**config.mk**
```make
export PLATFORM = asap7
export DESIGN_NAME = partition_reader_flat
export DESIGN_NICKNAME = d
export VERILOG_FILES = /design/src/rtl/graph_pkg.sv /design/src/rtl/partition_reader_if.sv /design/src/rtl/pr_skid_fifo.sv /design/src/rtl/partition_reader.sv /design/src/flat_wrapper.sv
export SDC_FILE = /design/constraint.sdc
export NUM_CORES = 1
export LEC_CHECK = 0
export BUFFER_PORTS_ARGS = -buffer_cell BUFx2_ASAP7_75t_R
export CAP_MARGIN = 40
export CORE_MARGIN = 1.2
export CORE_UTILIZATION = 60
export CORNER = BC
export DETAILED_ROUTE_END_ITERATION = 7
export PLACE_DENSITY = 0.84
export SLEW_MARGIN = 20
export SYNTH_ARGS = -nofsm -noshare
export SYNTH_HDL_FRONTEND = slang
export SYNTH_SLANG_ARGS = --single-unit
```
**constraint.sdc**
```tcl
# times in ps, capacitances in fF
create_clock -name clk -period 990 [get_ports clk]
set_input_delay 49.5 -clock clk [delete_from_list [all_inputs] [get_ports clk]]
set_output_delay 49.5 -clock clk [all_outputs]
set_load 10 [all_outputs]
```
**src/rtl/graph_pkg.sv**
```systemverilog
// rtl/graph_pkg.sv - shared sizing constants and FSM state type for the partition reader
package graph_pkg;
    localparam int Q      = 16;
    localparam int K      = 16;
    localparam int VID_BW = 16;
    localparam int CPP    = 64;

    typedef enum logic [1:0] {
        ST_IDLE  = 2'd0,
        ST_READ  = 2'd1,
        ST_DRAIN = 2'd2
    } pr_state_t;
endpackage

```
**src/rtl/partition_reader_if.sv**
```systemverilog
// rtl/partition_reader_if.sv - SRAM read port and chunk output stream bundle
interface partition_reader_if #(
    parameter int DW = 256,
    parameter int AW = 10
);
    logic          sram_re;
    logic [AW-1:0] sram_addr;
    logic [DW-1:0] sram_rdata;
    logic          out_valid;
    logic          out_ready;
    logic [DW-1:0] out_data;
    logic          out_last;

    modport master (
        output sram_re, sram_addr, out_valid, out_data, out_last,
        input  sram_rdata, out_ready
    );

    modport slave (
        input  sram_re, sram_addr, out_valid, out_data, out_last,
        output sram_rdata, out_ready
    );
endinterface

```
**src/rtl/pr_skid_fifo.sv**
```systemverilog
// rtl/pr_skid_fifo.sv - two-entry skid FIFO absorbing SRAM returns under output backpressure
module pr_skid_fifo #(
    parameter int W = 8
) (
    input  logic         clk,
    input  logic         rst,
    input  logic         wr_en,
    input  logic [W-1:0] wr_data,
    input  logic         rd_en,
    output logic [W-1:0] rd_data,
    output logic [1:0]   count,
    output logic         empty
);
    logic [W-1:0] mem [2];
    logic         wptr;
    logic         rptr;
    logic         do_wr;
    logic         do_rd;

    assign do_wr   = wr_en && (count != 2'd2);
    assign do_rd   = rd_en && (count != 2'd0);
    assign empty   = (count == 2'd0);
    assign rd_data = mem[rptr];

    always_ff @(posedge clk) begin
        if (rst) begin
            mem[0] <= '0;
            mem[1] <= '0;
            wptr   <= 1'b0;
            rptr   <= 1'b0;
            count  <= 2'd0;
        end else begin
            if (do_wr) begin
                mem[wptr] <= wr_data;
                wptr      <= ~wptr;
            end
            if (do_rd) begin
                rptr <= ~rptr;
            end
            count <= count + {1'b0, do_wr} - {1'b0, do_rd};
        end
    end
endmodule

```
**src/rtl/partition_reader.sv**
```systemverilog
// rtl/partition_reader.sv - per-partition chunk counting and SRAM drain to a chunk stream
// Optional beat counter output enabled by defining PARTITION_READER_BEATCNT_EN.
module partition_reader #(
    parameter int Q      = graph_pkg::Q,
    parameter int K      = graph_pkg::K,
    parameter int VID_BW = graph_pkg::VID_BW,
    parameter int CPP    = graph_pkg::CPP
) (
    input  logic                     clk,
    input  logic                     rst,
    input  logic                     commit_valid,
    input  logic [$clog2(K)-1:0]     commit_part,
    input  logic                     start,
    input  logic [$clog2(K)-1:0]     start_part,
    output logic                     busy,
    output logic                     done,
    output logic                     ovf,
`ifdef PARTITION_READER_BEATCNT_EN
    output logic [$clog2(CPP+1)-1:0] beat_cnt,
`endif
    partition_reader_if.master       bus
);
    import graph_pkg::*;

    localparam int PW = $clog2(K);
    localparam int AW = $clog2(K*CPP);
    localparam int CW = $clog2(CPP+1);
    localparam int DW = Q*VID_BW;
    localparam logic [CW-1:0] CPP_C = CW'(CPP);
    localparam logic [AW-1:0] CPP_A = AW'(CPP);

    pr_state_t     state;
    logic [CW-1:0] cnt [K];
    logic [PW-1:0] part;
    logic [CW-1:0] snap;
    logic [CW-1:0] rd;
    logic          inflight;
    logic          inflight_last;
    logic [1:0]    fifo_count;
    logic          fifo_empty;
    logic [DW:0]   fifo_rdata;
    logic          pop;
    logic          issue;
    logic          issue_last;
    logic          drain_end;
    logic [PW-1:0] rd_part;
    logic [CW-1:0] rd_idx;

    assign pop       = !fifo_empty && bus.out_ready;
    assign drain_end = (state == ST_DRAIN) && pop && fifo_rdata[DW];
    assign busy      = (state != ST_IDLE);

    // First read goes out in the start cycle so the first beat can appear two cycles later;
    // a beat leaving this cycle frees its slot, which keeps one read per cycle sustainable.
    always_comb begin
        issue      = 1'b0;
        issue_last = 1'b0;
        rd_part    = part;
        rd_idx     = rd;
        if (!rst) begin
            if (state == ST_IDLE && start && cnt[start_part] != '0) begin
                issue      = 1'b1;
                issue_last = (cnt[start_part] == CW'(1));
                rd_part    = start_part;
                rd_idx     = '0;
            end else if (state == ST_READ &&
                         ({1'b0, fifo_count} + {2'b0, inflight} - {2'b0, pop}) < 3'd2) begin
                issue      = 1'b1;
                issue_last = (rd == snap - CW'(1));
            end
        end
    end

    assign bus.sram_re   = issue;
    assign bus.sram_addr = issue ? (AW'(rd_part) * CPP_A + AW'(rd_idx)) : '0;

    always_ff @(posedge clk) begin
        if (rst) begin
            state         <= ST_IDLE;
            part          <= '0;
            snap          <= '0;
            rd            <= '0;
            inflight      <= 1'b0;
            inflight_last <= 1'b0;
            done          <= 1'b0;
            ovf           <= 1'b0;
            for (int k = 0; k < K; k++) cnt[k] <= '0;
        end else begin
            done          <= 1'b0;
            inflight      <= issue;
            inflight_last <= issue_last;
            for (int k = 0; k < K; k++) begin
                if (drain_end && PW'(k) == part) begin
                    cnt[k] <= cnt[k] - snap +
                              ((commit_valid && commit_part == part) ? CW'(1) : CW'(0));
                end else if (commit_valid && commit_part == PW'(k)) begin
                    if (cnt[k] == CPP_C) ovf <= 1'b1;
                    else                 cnt[k] <= cnt[k] + CW'(1);
                end
            end
            case (state)
                ST_IDLE: begin
                    if (start) begin
                        part <= start_part;
                        snap <= cnt[start_part];
                        rd   <= issue ? CW'(1) : '0;
                        if (cnt[start_part] == '0)        done  <= 1'b1;
                        else if (cnt[start_part] == CW'(1)) state <= ST_DRAIN;
                        else                               state <= ST_READ;
                    end
                end
                ST_READ: begin
                    if (issue) begin
                        rd <= rd + CW'(1);
                        if (issue_last) state <= ST_DRAIN;
                    end
                end
                ST_DRAIN: begin
                    if (drain_end) begin
                        state <= ST_IDLE;
                        done  <= 1'b1;
                    end
                end
                default: state <= ST_IDLE;
            endcase
        end
    end

    pr_skid_fifo #(.W(DW+1)) u_skid (
        .clk     (clk),
        .rst     (rst),
        .wr_en   (inflight),
        .wr_data ({inflight_last, bus.sram_rdata}),
        .rd_en   (pop),
        .rd_data (fifo_rdata),
        .count   (fifo_count),
        .empty   (fifo_empty)
    );

    assign bus.out_valid = !fifo_empty;
    assign bus.out_data  = fifo_rdata[DW-1:0];
    assign bus.out_last  = !fifo_empty && fifo_rdata[DW];

`ifdef PARTITION_READER_BEATCNT_EN
    logic start_ok;
    assign start_ok = (state == ST_IDLE) && start;

    always_ff @(posedge clk) begin
        if (rst || start_ok) beat_cnt <= '0;
        else if (pop)        beat_cnt <= beat_cnt + CW'(1);
    end
`endif
endmodule
```
**src/flat_wrapper.sv**
```systemverilog
// flat-port wrapper written by rule: the top's interface ports become plain ports
module partition_reader_flat import graph_pkg::*;
#(
    parameter int Q      = graph_pkg::Q,
    parameter int K      = graph_pkg::K,
    parameter int VID_BW = graph_pkg::VID_BW,
    parameter int CPP    = graph_pkg::CPP
)
  (clk, rst, commit_valid, commit_part, start, start_part, busy, done, ovf, bus_sram_re, bus_sram_addr, bus_out_valid, bus_out_data, bus_out_last, bus_sram_rdata, bus_out_ready);
  partition_reader_if bus_i ();
  input  logic clk;
  input  logic rst;
  input  logic commit_valid;
  input  logic [$clog2(K)-1:0] commit_part;
  input  logic start;
  input  logic [$clog2(K)-1:0] start_part;
  output logic busy;
  output logic done;
  output logic ovf;
  output wire logic [$bits(bus_i.sram_re)-1:0] bus_sram_re;
  output wire logic [$bits(bus_i.sram_addr)-1:0] bus_sram_addr;
  output wire logic [$bits(bus_i.out_valid)-1:0] bus_out_valid;
  output wire logic [$bits(bus_i.out_data)-1:0] bus_out_data;
  output wire logic [$bits(bus_i.out_last)-1:0] bus_out_last;
  input wire logic [$bits(bus_i.sram_rdata)-1:0] bus_sram_rdata;
  input wire logic [$bits(bus_i.out_ready)-1:0] bus_out_ready;
  assign bus_sram_re = bus_i.sram_re;
  assign bus_sram_addr = bus_i.sram_addr;
  assign bus_out_valid = bus_i.out_valid;
  assign bus_out_data = bus_i.out_data;
  assign bus_out_last = bus_i.out_last;
  assign bus_i.sram_rdata = bus_sram_rdata;
  assign bus_i.out_ready = bus_out_ready;
  partition_reader #(.Q(Q), .K(K), .VID_BW(VID_BW), .CPP(CPP)) u_core (.clk(clk), .rst(rst), .commit_valid(commit_valid), .commit_part(commit_part), .start(start), .start_part(start_part), .busy(busy), .done(done), .ovf(ovf), .bus(bus_i));
endmodule
```
==> summary.md, run 1 <==
| Metric | Value |
|---|---|
| Syn nets | `4776` |
| Power Density | `5210 mW/mm²` |
| Largest net degree at the start of global routing | `157` |
| Initial core utilization | `60.4%` |
| RSZ-0062 raised after global routing | `false` |
| Crit Path Max Fanout | `84` |
| Reg clk slew, reported paths | `17 ps` |
| Leakage power | `421 nW` |
| Max VDD drop | `2.09 mV` |
| CP Class | `register to output port` |
| Final setup viols | `0` |
| Seq/Total Area, Yosys | `34.5%` |
| Critical Path AT | `437 ps` |
| Clock H-tree levels | `2` |
| Num CTS Buffers | `35` |
| Synth Area per Inst | `0.124 µm²` |
| Die area | `0.00108 mm²` |
| Startpoint types | `register` |
| I/O pin total | `541` |
| Final hold vios | `0` |
| Synth Register Bits | `655` |
| Wirelength per Cell | `2.49 µm` |
| N_diodes | `0` |
| Final Skew | `8.98 ps` |
| Period utilisation layout | `49.1%` |
| Die width | `32.8 µm` |
| P&R area growth vs syn | `14.6%` |
| Final Wtd Congestion | `0.606` |
| Vias in the first global route | `37634` |
| Cells after synthesis | `4459` |
| Drt total wl | `13800 µm` |
| Die H | `32.8 µm` |
| FP Rows | `112` |
| Final #Nets | `5546` |
| Starting DRT DRC Count | `1041` |
| Post-synthesis cell type count | `45` |
| HPWL after DPL | `9490 µm` |
| Post-route ant nets | `0` |
| Setup TNS | `0 ps` |
| Outcome | `finished clean` |
| Mapped Area | `554 µm²` |
| Tightest Pin Transition | `279 ps` |
| Slew Limit Fails | `0` |
| Most frequent cells in the layout | `BUFx2, INVx1, DFFHQNx1, OA21x2, NAND2x1` |
| Vias | `43035` |
| Sink Count | `655` |
| CP Capture Type | `output port` |
| Vias per cell | `7.78` |
| First-pass GRT wire length | `20400 µm` |
| Worst-Skew Late Latency | `75 ps` |
| Max Buffers Root-to-Sink | `3` |
| Worst slew margin | `13.0%` |
| Core Util, Final | `69.3%` |
| Post_cts resized | `0` |
| Max-Cap Viols | `0` |
| DR DRC count | `0` |
| Cts hold-fix bufs | `465` |
| Root Buffer | `BUFx8` |
| Max Fclk | `2060 MHz` |
| Gr usage total | `14.5%` |
| CTS tree | `built` |
| Ratio of cells with drive above 1 in the final layout | `43.8%` |
| Pre-antenna DRT Iters | `4` |
| Port bufs | `540` |
| Syn. warnings | `1` |
| GRT overflow | `0` |
| Post-CTS repair timing setup buffer count | `0` |
| Hold WC Path Type | `primary input to register` |
| WP data required | `941 ps` |
| Most common cell after layout, fill and taps aside | `BUFx2` |
| Min cycle time layout | `486 ps` |
| CORE AREA | `918 µm²` |
-- kinds of logic after synthesis --
logic type,count (synthesis),share of synthesized area [%]
adder cells (fa/ha/maj),53,1.89
buffers and inverters,1051,10.3
flip-flops,655,34.5
AND/OR/NAND/NOR,954,15.6
XOR/XNOR,259,7.50
AO/OA/AOI/OAI,1487,30.3
-- cells in the mapped netlist --
master / n / share of area (%)
AND2x2: 166 / 2.6
AND3x1: 62 / 0.98
AND4x1: 31 / 0.57
AND4x2: 1 / 0.021
AND5x1: 21 / 0.44
AND5x2: 2 / 0.11
AO211x2: 1 / 0.042
AO21x1: 112 / 1.8
AO221x1: 12 / 0.32
AO22x1: 311 / 7.4
AO31x2: 2 / 0.084
AO32x1: 24 / 0.50
AOI211x1: 1 / 0.032
AOI21x1: 23 / 0.48
AOI221x1: 5 / 0.18
AOI22x1: 2 / 0.053
BUFx2: 307 / 4.0
BUFx3: 11 / 0.17
BUFx4: 10 / 0.18
BUFx4f: 3 / 0.063
BUFx6f: 8 / 0.21
DFFHQNx1: 655 / 34
FAx1: 48 / 1.8
INVx1: 711 / 5.6
INVx4: 1 / 0.016
MAJx2: 5 / 0.12
NAND2x1: 427 / 6.7
NAND2x2: 1 / 0.026
NAND3x1: 2 / 0.058
NOR2x1: 65 / 1.0
NOR3x1: 3 / 0.087
OA211x2: 96 / 2.0
OA21x2: 576 / 11
OA22x2: 1 / 0.026
OA33x2: 10 / 0.26
OAI21x1: 307 / 6.5
OAI22x1: 4 / 0.11
OR2x2: 46 / 0.73
OR3x1: 78 / 1.2
OR4x1: 36 / 0.66
OR5x1: 13 / 0.27
XNOR2x1: 1 / 0.032
XNOR2x2: 192 / 5.6
XOR2x1: 2 / 0.063
XOR2x2: 64 / 1.9
-- routing by layer --
metal,routed length (µm),part of all wire [%],up-vias,global-route usage [%]
M6,2,0.014,2,0
M2,4480,32,23070,32.3
M5,573,4.2,6,3.64
M7,4,0.029,-,0
M3,6770,49,3278,29.8
M1,-,-,16200,-
M4,1970,14,479,5.04
-- state kept, by name (all words and copies together) (netlist names), named ones only --
| signal | flops |
|---|---|
| u_core.part | 4 |
| u_core.inflight | 1 |
| u_core.ovf | 1 |
| u_core.u_skid.count | 2 |
| u_core.rd | 7 |
| u_core.u_skid.rptr | 1 |
| u_core.snap | 7 |
| u_core.u_skid.wptr | 1 |
| u_core.inflight_last | 1 |
| u_core.u_skid.mem | 514 |
| u_core.done | 1 |
| u_core.state | 2 |
| u_core.cnt | 112 |
-- worst paths after layout --
kind	from	endpoint	slack, ps	depth (start not counted)
hold / removal	bus_sram_rdata[244]	u_core.u_skid.mem[1][244]	3	3
setup reg to reg	u_core.part[1]	u_core.cnt[9][6]	513	15
hold reg to reg	u_core.inflight_last	u_core.u_skid.mem[0][256]	41	2
setup / recovery	register	bus_out_data[48]	504	6
-- where the power goes --
| group | internal (mW) | switching, mW |
|---|---|---|
| sequential | 1.16 | 0.0927 |
| combinational | 0.587 | 0.700 |
| clock | 0.407 | 0.367 |
-- layout make-up --
| cell class | instances | area [µm²] |
|---|---|---|
| Multi-Input combinational cell | 2753 | 306 |
| Tap cell | 281 | 8.19 |
| Sequential cell | 655 | 191 |
| Clock inverter | 8 | 1.04 |
| Timing Repair Buffer | 1072 | 83.4 |
| Clock buffer | 54 | 14.2 |
| Fill cell | 4010 | 282 |
| Inverter | 712 | 31.2 |
-- metrics by stage --
step / hold slack, ps / worst slack [ps] / area (µm²) / cells / power (mW)
final: 2.81 / 504 / 636 / 5535 / 3.31
after floorplan: 42.4 / 601 / 554 / 4459 / 2.32
after global placement: 44.3 / 528 / 579 / 4967 / 2.50
after detailed placement: 44.9 / 528 / 584 / 4983 / 2.51
after global routing: 0.0840 / 508 / 636 / 5535 / 3.38
after CTS: 0.00624 / 531 / 633 / 5510 / 3.30
-- critical path, cell delays in order, from the launching register on --
cell      delay [ps]
DFFHQNx3          90
BUFx3             53
BUFx6f            32
BUFx16f           39
NAND2x1           25
OA21x2            19
BUFx2             26
Power figures use the tool's default switching activity.
==> run 2, diff against run 1 <==
--- a/config.mk
+++ b/config.mk
@@ -5,13 +5,14 @@
 export SDC_FILE = /design/constraint.sdc
 export NUM_CORES = 1
 export LEC_CHECK = 0
+export ABC_AREA = 1
 export BUFFER_PORTS_ARGS = -buffer_cell BUFx2_ASAP7_75t_R
 export CAP_MARGIN = 40
 export CORE_MARGIN = 1.2
-export CORE_UTILIZATION = 60
+export CORE_UTILIZATION = 53
 export CORNER = BC
 export DETAILED_ROUTE_END_ITERATION = 7
-export PLACE_DENSITY = 0.84
+export PLACE_DENSITY = 0.78
 export SLEW_MARGIN = 20
 export SYNTH_ARGS = -nofsm -noshare
 export SYNTH_HDL_FRONTEND = slang
==> constraint.sdc (replaced) <==
# times in ps, capacitances in fF
create_clock -name clk -period 400 [get_ports clk]
set_input_delay 20 -clock clk [delete_from_list [all_inputs] [get_ports clk]]
set_output_delay 20 -clock clk [all_outputs]
set_load 10 [all_outputs]
==> run 2 against run 1 <==
The run now ends with max-slew violations, negative setup slack unresolved. Via count is 17% higher. Power rose to 2.9 times the previous value. Clock-buffer cell count shrank 3. Cell area increased by 7.8%. Critical path depth is 1 lower. Sequential cell count is the same. Utilization down 1.3 points. Worst setup slack got worse by 530 ps. Clock skew down 0.62 ps. Area after synthesis shrank 2.3%.
==> summary.md, run 2 <==
| Metric | Value |
|---|---|
| Vias in the first global route | `42632` |
| Power Density | `14200 mW/mm²` |
| Largest registers | `u_core.u_skid.mem (514), u_core.cnt (112)` |
| Crit Path Max Fanout | `182` |
| Critical hold path startpoint | `bus_sram_rdata[77]` |
| Sink Count | `655` |
| Starting DRT DRC Count | `1506` |
| Final setup viols | `41` |
| Setup slack after layout | `-23.7 ps` |
| Reg2Reg Depth | `8` |
| Synth area leaders | `DFFHQNx1, NOR2x1, AO32x1` |
| Largest net degree at the start of global routing | `150` |
| Vias per cell | `7.87` |
| Die area | `0.00118 mm²` |
| Root Buffer | `BUFx8` |
| GRT overflow | `0` |
| Max reg flops | `514` |
| Post-synthesis cell type count | `45` |
| Hold depth | `6` |
| Most frequent cells in the layout | `BUFx2, INVx1, DFFHQNx1, NOR2x1, AO21x1` |
| Failing checks | `max-slew violations, negative setup slack` |
| CP max stage delay | `50 ps` |
| Max VDD drop | `11.4 mV` |
| Drt total wl | `17900 µm` |
| Reg clk slew, reported paths | `20 ps` |
| RSZ-0062 raised after global routing | `false` |
| CP Capture Type | `output port` |
| Clock H-tree levels | `2` |
| Worst hold slack | `7.02 ps` |
| Top-area cell type share of the netlist area | `35.3%` |
| Final Wtd Congestion | `0.614` |
| Seq/Total Area, Yosys | `35.3%` |
| Most common cell after layout, fill and taps aside | `BUFx2` |
| Die H | `34.4 µm` |
| Simple-gate share of the synthesized area | `16.9%` |
| Hold EP | `u_core.u_skid.mem[1][77]` |
| CP max-delay cell | `DFFHQNx3` |
| Die width | `34.4 µm` |
| CP cell instances | `BUFx6f > BUFx16f > NOR2x1 > AO21x1 > BUFx2` |
| Ys flop type | `DFFHQNx1` |
| Final hold vios | `0` |
| CTS tree | `built` |
| WP data required | `380 ps` |
| Max Buffers Root-to-Sink | `3` |
| Final #Nets | `6382` |
| Leakage power | `438 nW` |
| Max-Cap Viols | `0` |
| Slew Limit Fails | `75` |
| P&R area growth vs syn | `26.5%` |
| Syn nets | `4746` |
| Synth Area per Inst | `0.122 µm²` |
| Max Fclk | `2360 MHz` |
| HPWL after DPL | `9710 µm` |
| Initial core utilization | `53.7%` |
| XOR/XNOR share of the synthesized area | `8.03%` |
| R2R Setup Slk | `26 ps` |
| N_diodes | `0` |
| Cells after synthesis | `4429` |
| Mapped Area | `542 µm²` |
| RR Startpoint | `u_core.u_skid.count[1]` |
| Post-route ant nets | `0` |
| Critical Path AT | `404 ps` |
| Port bufs | `540` |
| FP Rows | `117` |
| Setup TNS | `-435 ps` |
| Gr usage total | `15.4%` |
| Final Skew | `8.36 ps` |
| Hold WC Path Type | `primary input to register` |
| CORE AREA | `0.00101 mm²` |
| DR DRC count | `0` |
| First-pass GRT wire length | `23600 µm` |
| Vias | `50232` |
| Min cycle time layout | `424 ps` |
| Ratio of cells with drive above 1 in the final layout | `41.0%` |
| Async SR Flop Fraction | `0%` |
| Fill count | `3731` |
| Worst-Skew Late Latency | `77 ps` |
| Num CTS Buffers | `36` |
| Core Util, Final | `67.9%` |
| Most instantiated cells after synthesis | `INVx1, DFFHQNx1, NOR2x1, AO21x1, AO32x1` |
| Reg-to-reg endpoint | `u_core.u_skid.mem[0][176]` |
| Largest family of logic cells by synthesized area | `compound AO/OA/AOI/OAI gates` |
| Outcome | `complete, but fails checks` |
| I/O pin total | `541` |
| Adder-cell share of the synthesized area | `1.88%` |
| Synth Register Bits | `655` |
| Post-synthesis compound-gate area fraction | `27.0%` |
| Register with the most flip-flops | `u_core.u_skid.mem` |
| Syn. warnings | `1` |
| Period utilisation layout | `106%` |
| Worst slew margin | `-19.9%` |
| Post-synth top area cell | `DFFHQNx1` |
| Most frequent cell after synthesis | `INVx1` |
| CP Class | `register to output port` |
| Wirelength per Cell | `2.80 µm` |
| Startpoint types | `register` |
| Pre-antenna DRT Iters | `4` |
| Tightest Pin Transition | `384 ps` |
==> run 2: cell families (layout without fill, tap and decap cells) <==
family,after synthesis,count (layout)
AO/OA/AOI/OAI,1325,1325
XOR/XNOR,271,271
adder cells (fa/ha/maj),51,51
buffers and inverters,1105,2766
flip-flops,655,655
AND/OR/NAND/NOR,1022,1022
==> run 2: area by class of cell <==
| cell class | count | area (µm²) | area share [%] |
|---|---|---|---|
| timing repair buffer | 1899 | 142 | 20.7 |
| sequential | 655 | 191 | 27.9 |
| multi-input combinational | 2669 | 291 | 42.5 |
| clock buffer | 51 | 13.5 | 1.98 |
| clock inverter | 12 | 2.65 | 0.387 |
| inverter | 804 | 35.9 | 5.23 |
| tap | 293 | 8.54 | 1.25 |
==> run 2: power by group <==
group | internal [mW] | switching [mW] | total [mW]
Sequential | 3.01 | 0.217 | 3.23
Clock | 0.979 | 0.967 | 1.95
Combinational | 1.96 | 2.60 | 4.56
==> run 2: timing repair <==
| action | 4_1_cts | 5_1_grt |
|---|---|---|
| pin swaps | 2 | 1 |
| setup buffers | 3 | 1 |
| resized for setup | 9 | 26 |
| hold buffers | 1020 | 271 |
| hold endpoints to repair | 526 | 159 |
| setup endpoints to repair | 4 | 11 |
==> run 2: worst max path at each step <==
stage / start / end / cells after the start
after floorplan: u_core.part[1] / u_core.cnt[3][6] / 19
after global placement: start_part[0] / bus_sram_addr[8] / 17
after detailed placement: start_part[0] / bus_sram_addr[8] / 17
after CTS: u_core.cnt[6][2] / bus_sram_addr[9] / 17
after global routing: u_core.cnt[7][0] / bus_sram_addr[9] / 17
final: register / bus_out_data[93] / 5
==> run 2: worst max-delay path: cells and delay by family (launching register included) <==
family / cells / cell delay [ps]
flops: 1 / 50
buf+inv: 3 / 90
simple gates: 1 / 33
compound gates: 1 / 26
==> run 2: through the flow <==
| stage | instances | cell area, µm² | power, mW | setup slack (ps) |
|---|---|---|---|---|
| 2_1_floorplan | 4429 | 542 | 6.78 | 33.1 |
| 6_report | 6383 | 685 | 9.73 | -23.7 |
| 3_5_place_dp | 5024 | 573 | 7.31 | 43.0 |
| 5_1_grt | 6383 | 685 | 9.89 | 0.928 |
| 4_1_cts | 6110 | 664 | 9.47 | 0.0739 |
| 3_3_place_gp | 5020 | 572 | 7.26 | 46.9 |
==> run 2: routing by layer <==
metal,GRT usage (%),vias up,wire length (µm)
M7,0,-,13
M6,0,6,5
M5,4.86,10,1090
M4,5.91,873,3080
M3,31.3,5685,8650
M2,33.0,25795,5060
M1,-,17863,-
==> run 3, diff against run 2 <==
--- a/config.mk
+++ b/config.mk
@@ -13,6 +13,7 @@
 export CORNER = BC
 export DETAILED_ROUTE_END_ITERATION = 7
 export PLACE_DENSITY = 0.78
+export SETUP_SLACK_MARGIN = 2.0
 export SLEW_MARGIN = 20
 export SYNTH_ARGS = -nofsm -noshare
 export SYNTH_HDL_FRONTEND = slang
==> run 3 against run 2 <==
Worst hold slack got worse by 1.9 ps. Clock-buffer cell count did not move. Global-route usage barely moved. Final cell count barely moved. Power barely moved. Critical endpoint is now bus_out_data[104]. Largest cell class unchanged. Clock power barely moved. Largest power group unchanged. Register-to-register slack improved by 16 ps. The flow still finishes with violations (max-slew violations, negative setup slack). Sequential share of layout area barely moved.
==> summary.md, run 3 (same netlist as run 2, synthesis figures left out) <==
| Metric | Value |
|---|---|
| Outcome | `complete, but fails checks` |
| Failing checks | `max-slew violations, negative setup slack` |
| Gr usage total | `15.4%` |
| Ratio of cells with drive above 1 in the final layout | `41.1%` |
| Max-Cap Viols | `0` |
| WP data required | `380 ps` |
| Starting DRT DRC Count | `1523` |
| N_diodes | `0` |
| RR Startpoint | `u_core.part[1]` |
| Post-placement cell count | `5024` |
| Pre-antenna DRT Iters | `5` |
| P&R area growth vs syn | `26.5%` |
| GRT overflow | `0` |
| Wirelength per Cell | `2.81 µm` |
| Root Buffer | `BUFx8` |
| I/O pin total | `541` |
| Power Density | `14200 mW/mm²` |
| Tightest Pin Transition | `342 ps` |
| Vias per cell | `7.87` |
| Vias in the first global route | `42596` |
| CORE AREA | `0.00101 mm²` |
| Cell family with most CP delay | `buffers and inverters` |
| Worst slew margin | `-6.94%` |
| Pre-CTS setup slack | `43.0 ps` |
| Die H | `34.4 µm` |
| Critical Path AT | `399 ps` |
| Max Buffers Root-to-Sink | `3` |
| DR DRC count | `0` |
| Period utilisation layout | `105%` |
| Post-route ant nets | `0` |
| Num CTS Buffers | `36` |
| Die width | `34.4 µm` |
| Final Skew | `8.54 ps` |
| CP max stage delay | `53 ps` |
| Startpoint types | `register` |
| R2R Setup Slk | `42 ps` |
| Setup TNS | `-403 ps` |
| Max Fclk | `2390 MHz` |
| Port bufs | `540` |
| Reg-to-reg endpoint | `u_core.cnt[15][6]` |
| Critical hold path startpoint | `bus_out_ready` |
| Setup slack after layout | `-19.1 ps` |
| CTS tree | `built` |
| Crit Path Max Fanout | `182` |
| Initial core utilization | `53.7%` |
| Final setup viols | `50` |
| Design Power | `9.74 mW` |
| Max VDD drop | `10.3 mV` |
| Max reg flops | `514` |
| Reg2Reg Depth | `16` |
| Most common cell after layout, fill and taps aside | `BUFx2` |
| Slew Limit Fails | `51` |
| Cell Count, Final, Fillers Out | `6388` |
| CP Capture Type | `output port` |
| Sink Count | `655` |
| Die area | `0.00118 mm²` |
| Final #Nets | `6387` |
| Vias | `50277` |
| CP cell instances | `BUFx6f > BUFx16f > AO21x1 > BUFx2` |
| HPWL after DPL | `9710 µm` |
| Drt total wl | `17900 µm` |
| Worst path bufs/invs | `3` |
| Final hold vios | `0` |
| Largest net degree at the start of global routing | `150` |
| FP Rows | `117` |
| Hold WC Path Type | `primary input to register` |
| Reg clk slew, reported paths | `16 ps` |
| Hold EP | `u_core.u_skid.rptr` |
| Register with the most flip-flops | `u_core.u_skid.mem` |
| Core Util, Final | `68.0%` |
| Largest registers | `u_core.u_skid.mem (514), u_core.cnt (112)` |
| First-pass GRT wire length | `23600 µm` |
| Clock H-tree levels | `2` |
| RSZ-0062 raised after global routing | `true` |
| Hold depth | `6` |
| Min cycle time layout | `419 ps` |
| Leakage power | `439 nW` |
| Final Wtd Congestion | `0.614` |
| Most frequent cells in the layout | `BUFx2, INVx1, DFFHQNx1, NOR2x1, AO21x1` |
| CP Class | `register to output port` |
| Worst-Skew Late Latency | `76 ps` |
| CP max-delay cell | `DFFHQNx3` |
==> run 3: cell count changes in the layout (fill, tap and decap cells not counted) <==
cell	change
BUFx3	+5
BUFx4f	+1
BUFx6f	-1
DFFHQNx1	-3
DFFHQNx2	+3
INVx1	-2
INVx2	+2
==> run 3: where the power goes <==
group | switching, mW | total (mW) | internal (mW)
combinational | 2.60 | 4.56 | 1.96
sequential | 0.217 | 3.23 | 3.01
clock | 0.971 | 1.95 | 0.980
==> run 3: metrics by stage <==
step	hold slack [ps]	cell area [µm²]
finish	5.16	685
global route	1.44	685
CTS	-44.5	664
detailed placement	37.2	573
global placement	37.0	572
floorplan	24.4	542
==> run 3: worst min-delay path, stage by stage <==
cell     delay, ps
BUFx2           12
BUFx2           13
BUFx2           14
NAND2x2         13
AOI21x1          9
OA21x2          13
==> run 3: how the worst max path moves through the flow <==
stage	startpoint	endpoint	slack [ps]	cells after the start
3_5_place_dp	start_part[0]	bus_sram_addr[8]	43	17
2_1_floorplan	u_core.part[1]	u_core.cnt[3][6]	33	19
4_1_cts	u_core.cnt[12][5]	bus_sram_addr[8]	2	16
5_1_grt	u_core.cnt[14][2]	bus_sram_addr[9]	1	17
3_3_place_gp	start_part[0]	bus_sram_addr[8]	47	17
6_report	register	bus_out_data[104]	-19	4
==> run 3: cell type report <==
class | count | area, µm²
Clock buffer | 51 | 13.5
Clock inverter | 12 | 2.65
Fill cell | 3739 | 323
Inverter | 804 | 35.9
Multi-Input combinational cell | 2669 | 291
Sequential cell | 655 | 191
Tap cell | 293 | 8.54
Timing Repair Buffer | 1904 | 142
==> run 3: metal layers <==
metal	vias to the layer above	track usage [%]	wire (µm)
M1	17873	-	-
M2	25903	32.8	5090
M3	5590	31.4	8710
M4	889	6.01	3040
M5	18	4.95	1070
M6	4	0	16
M7	-	0	14
==> run 3: timing repair <==
action                                   CTS  global route
gates cloned                               0             0
setup buffers                              4             5
endpoints found under the hold margin    526           159
hold buffers                            1020           271
resized for setup                         13            26
pin swaps                                  2             1
endpoints found under the setup margin     4            17
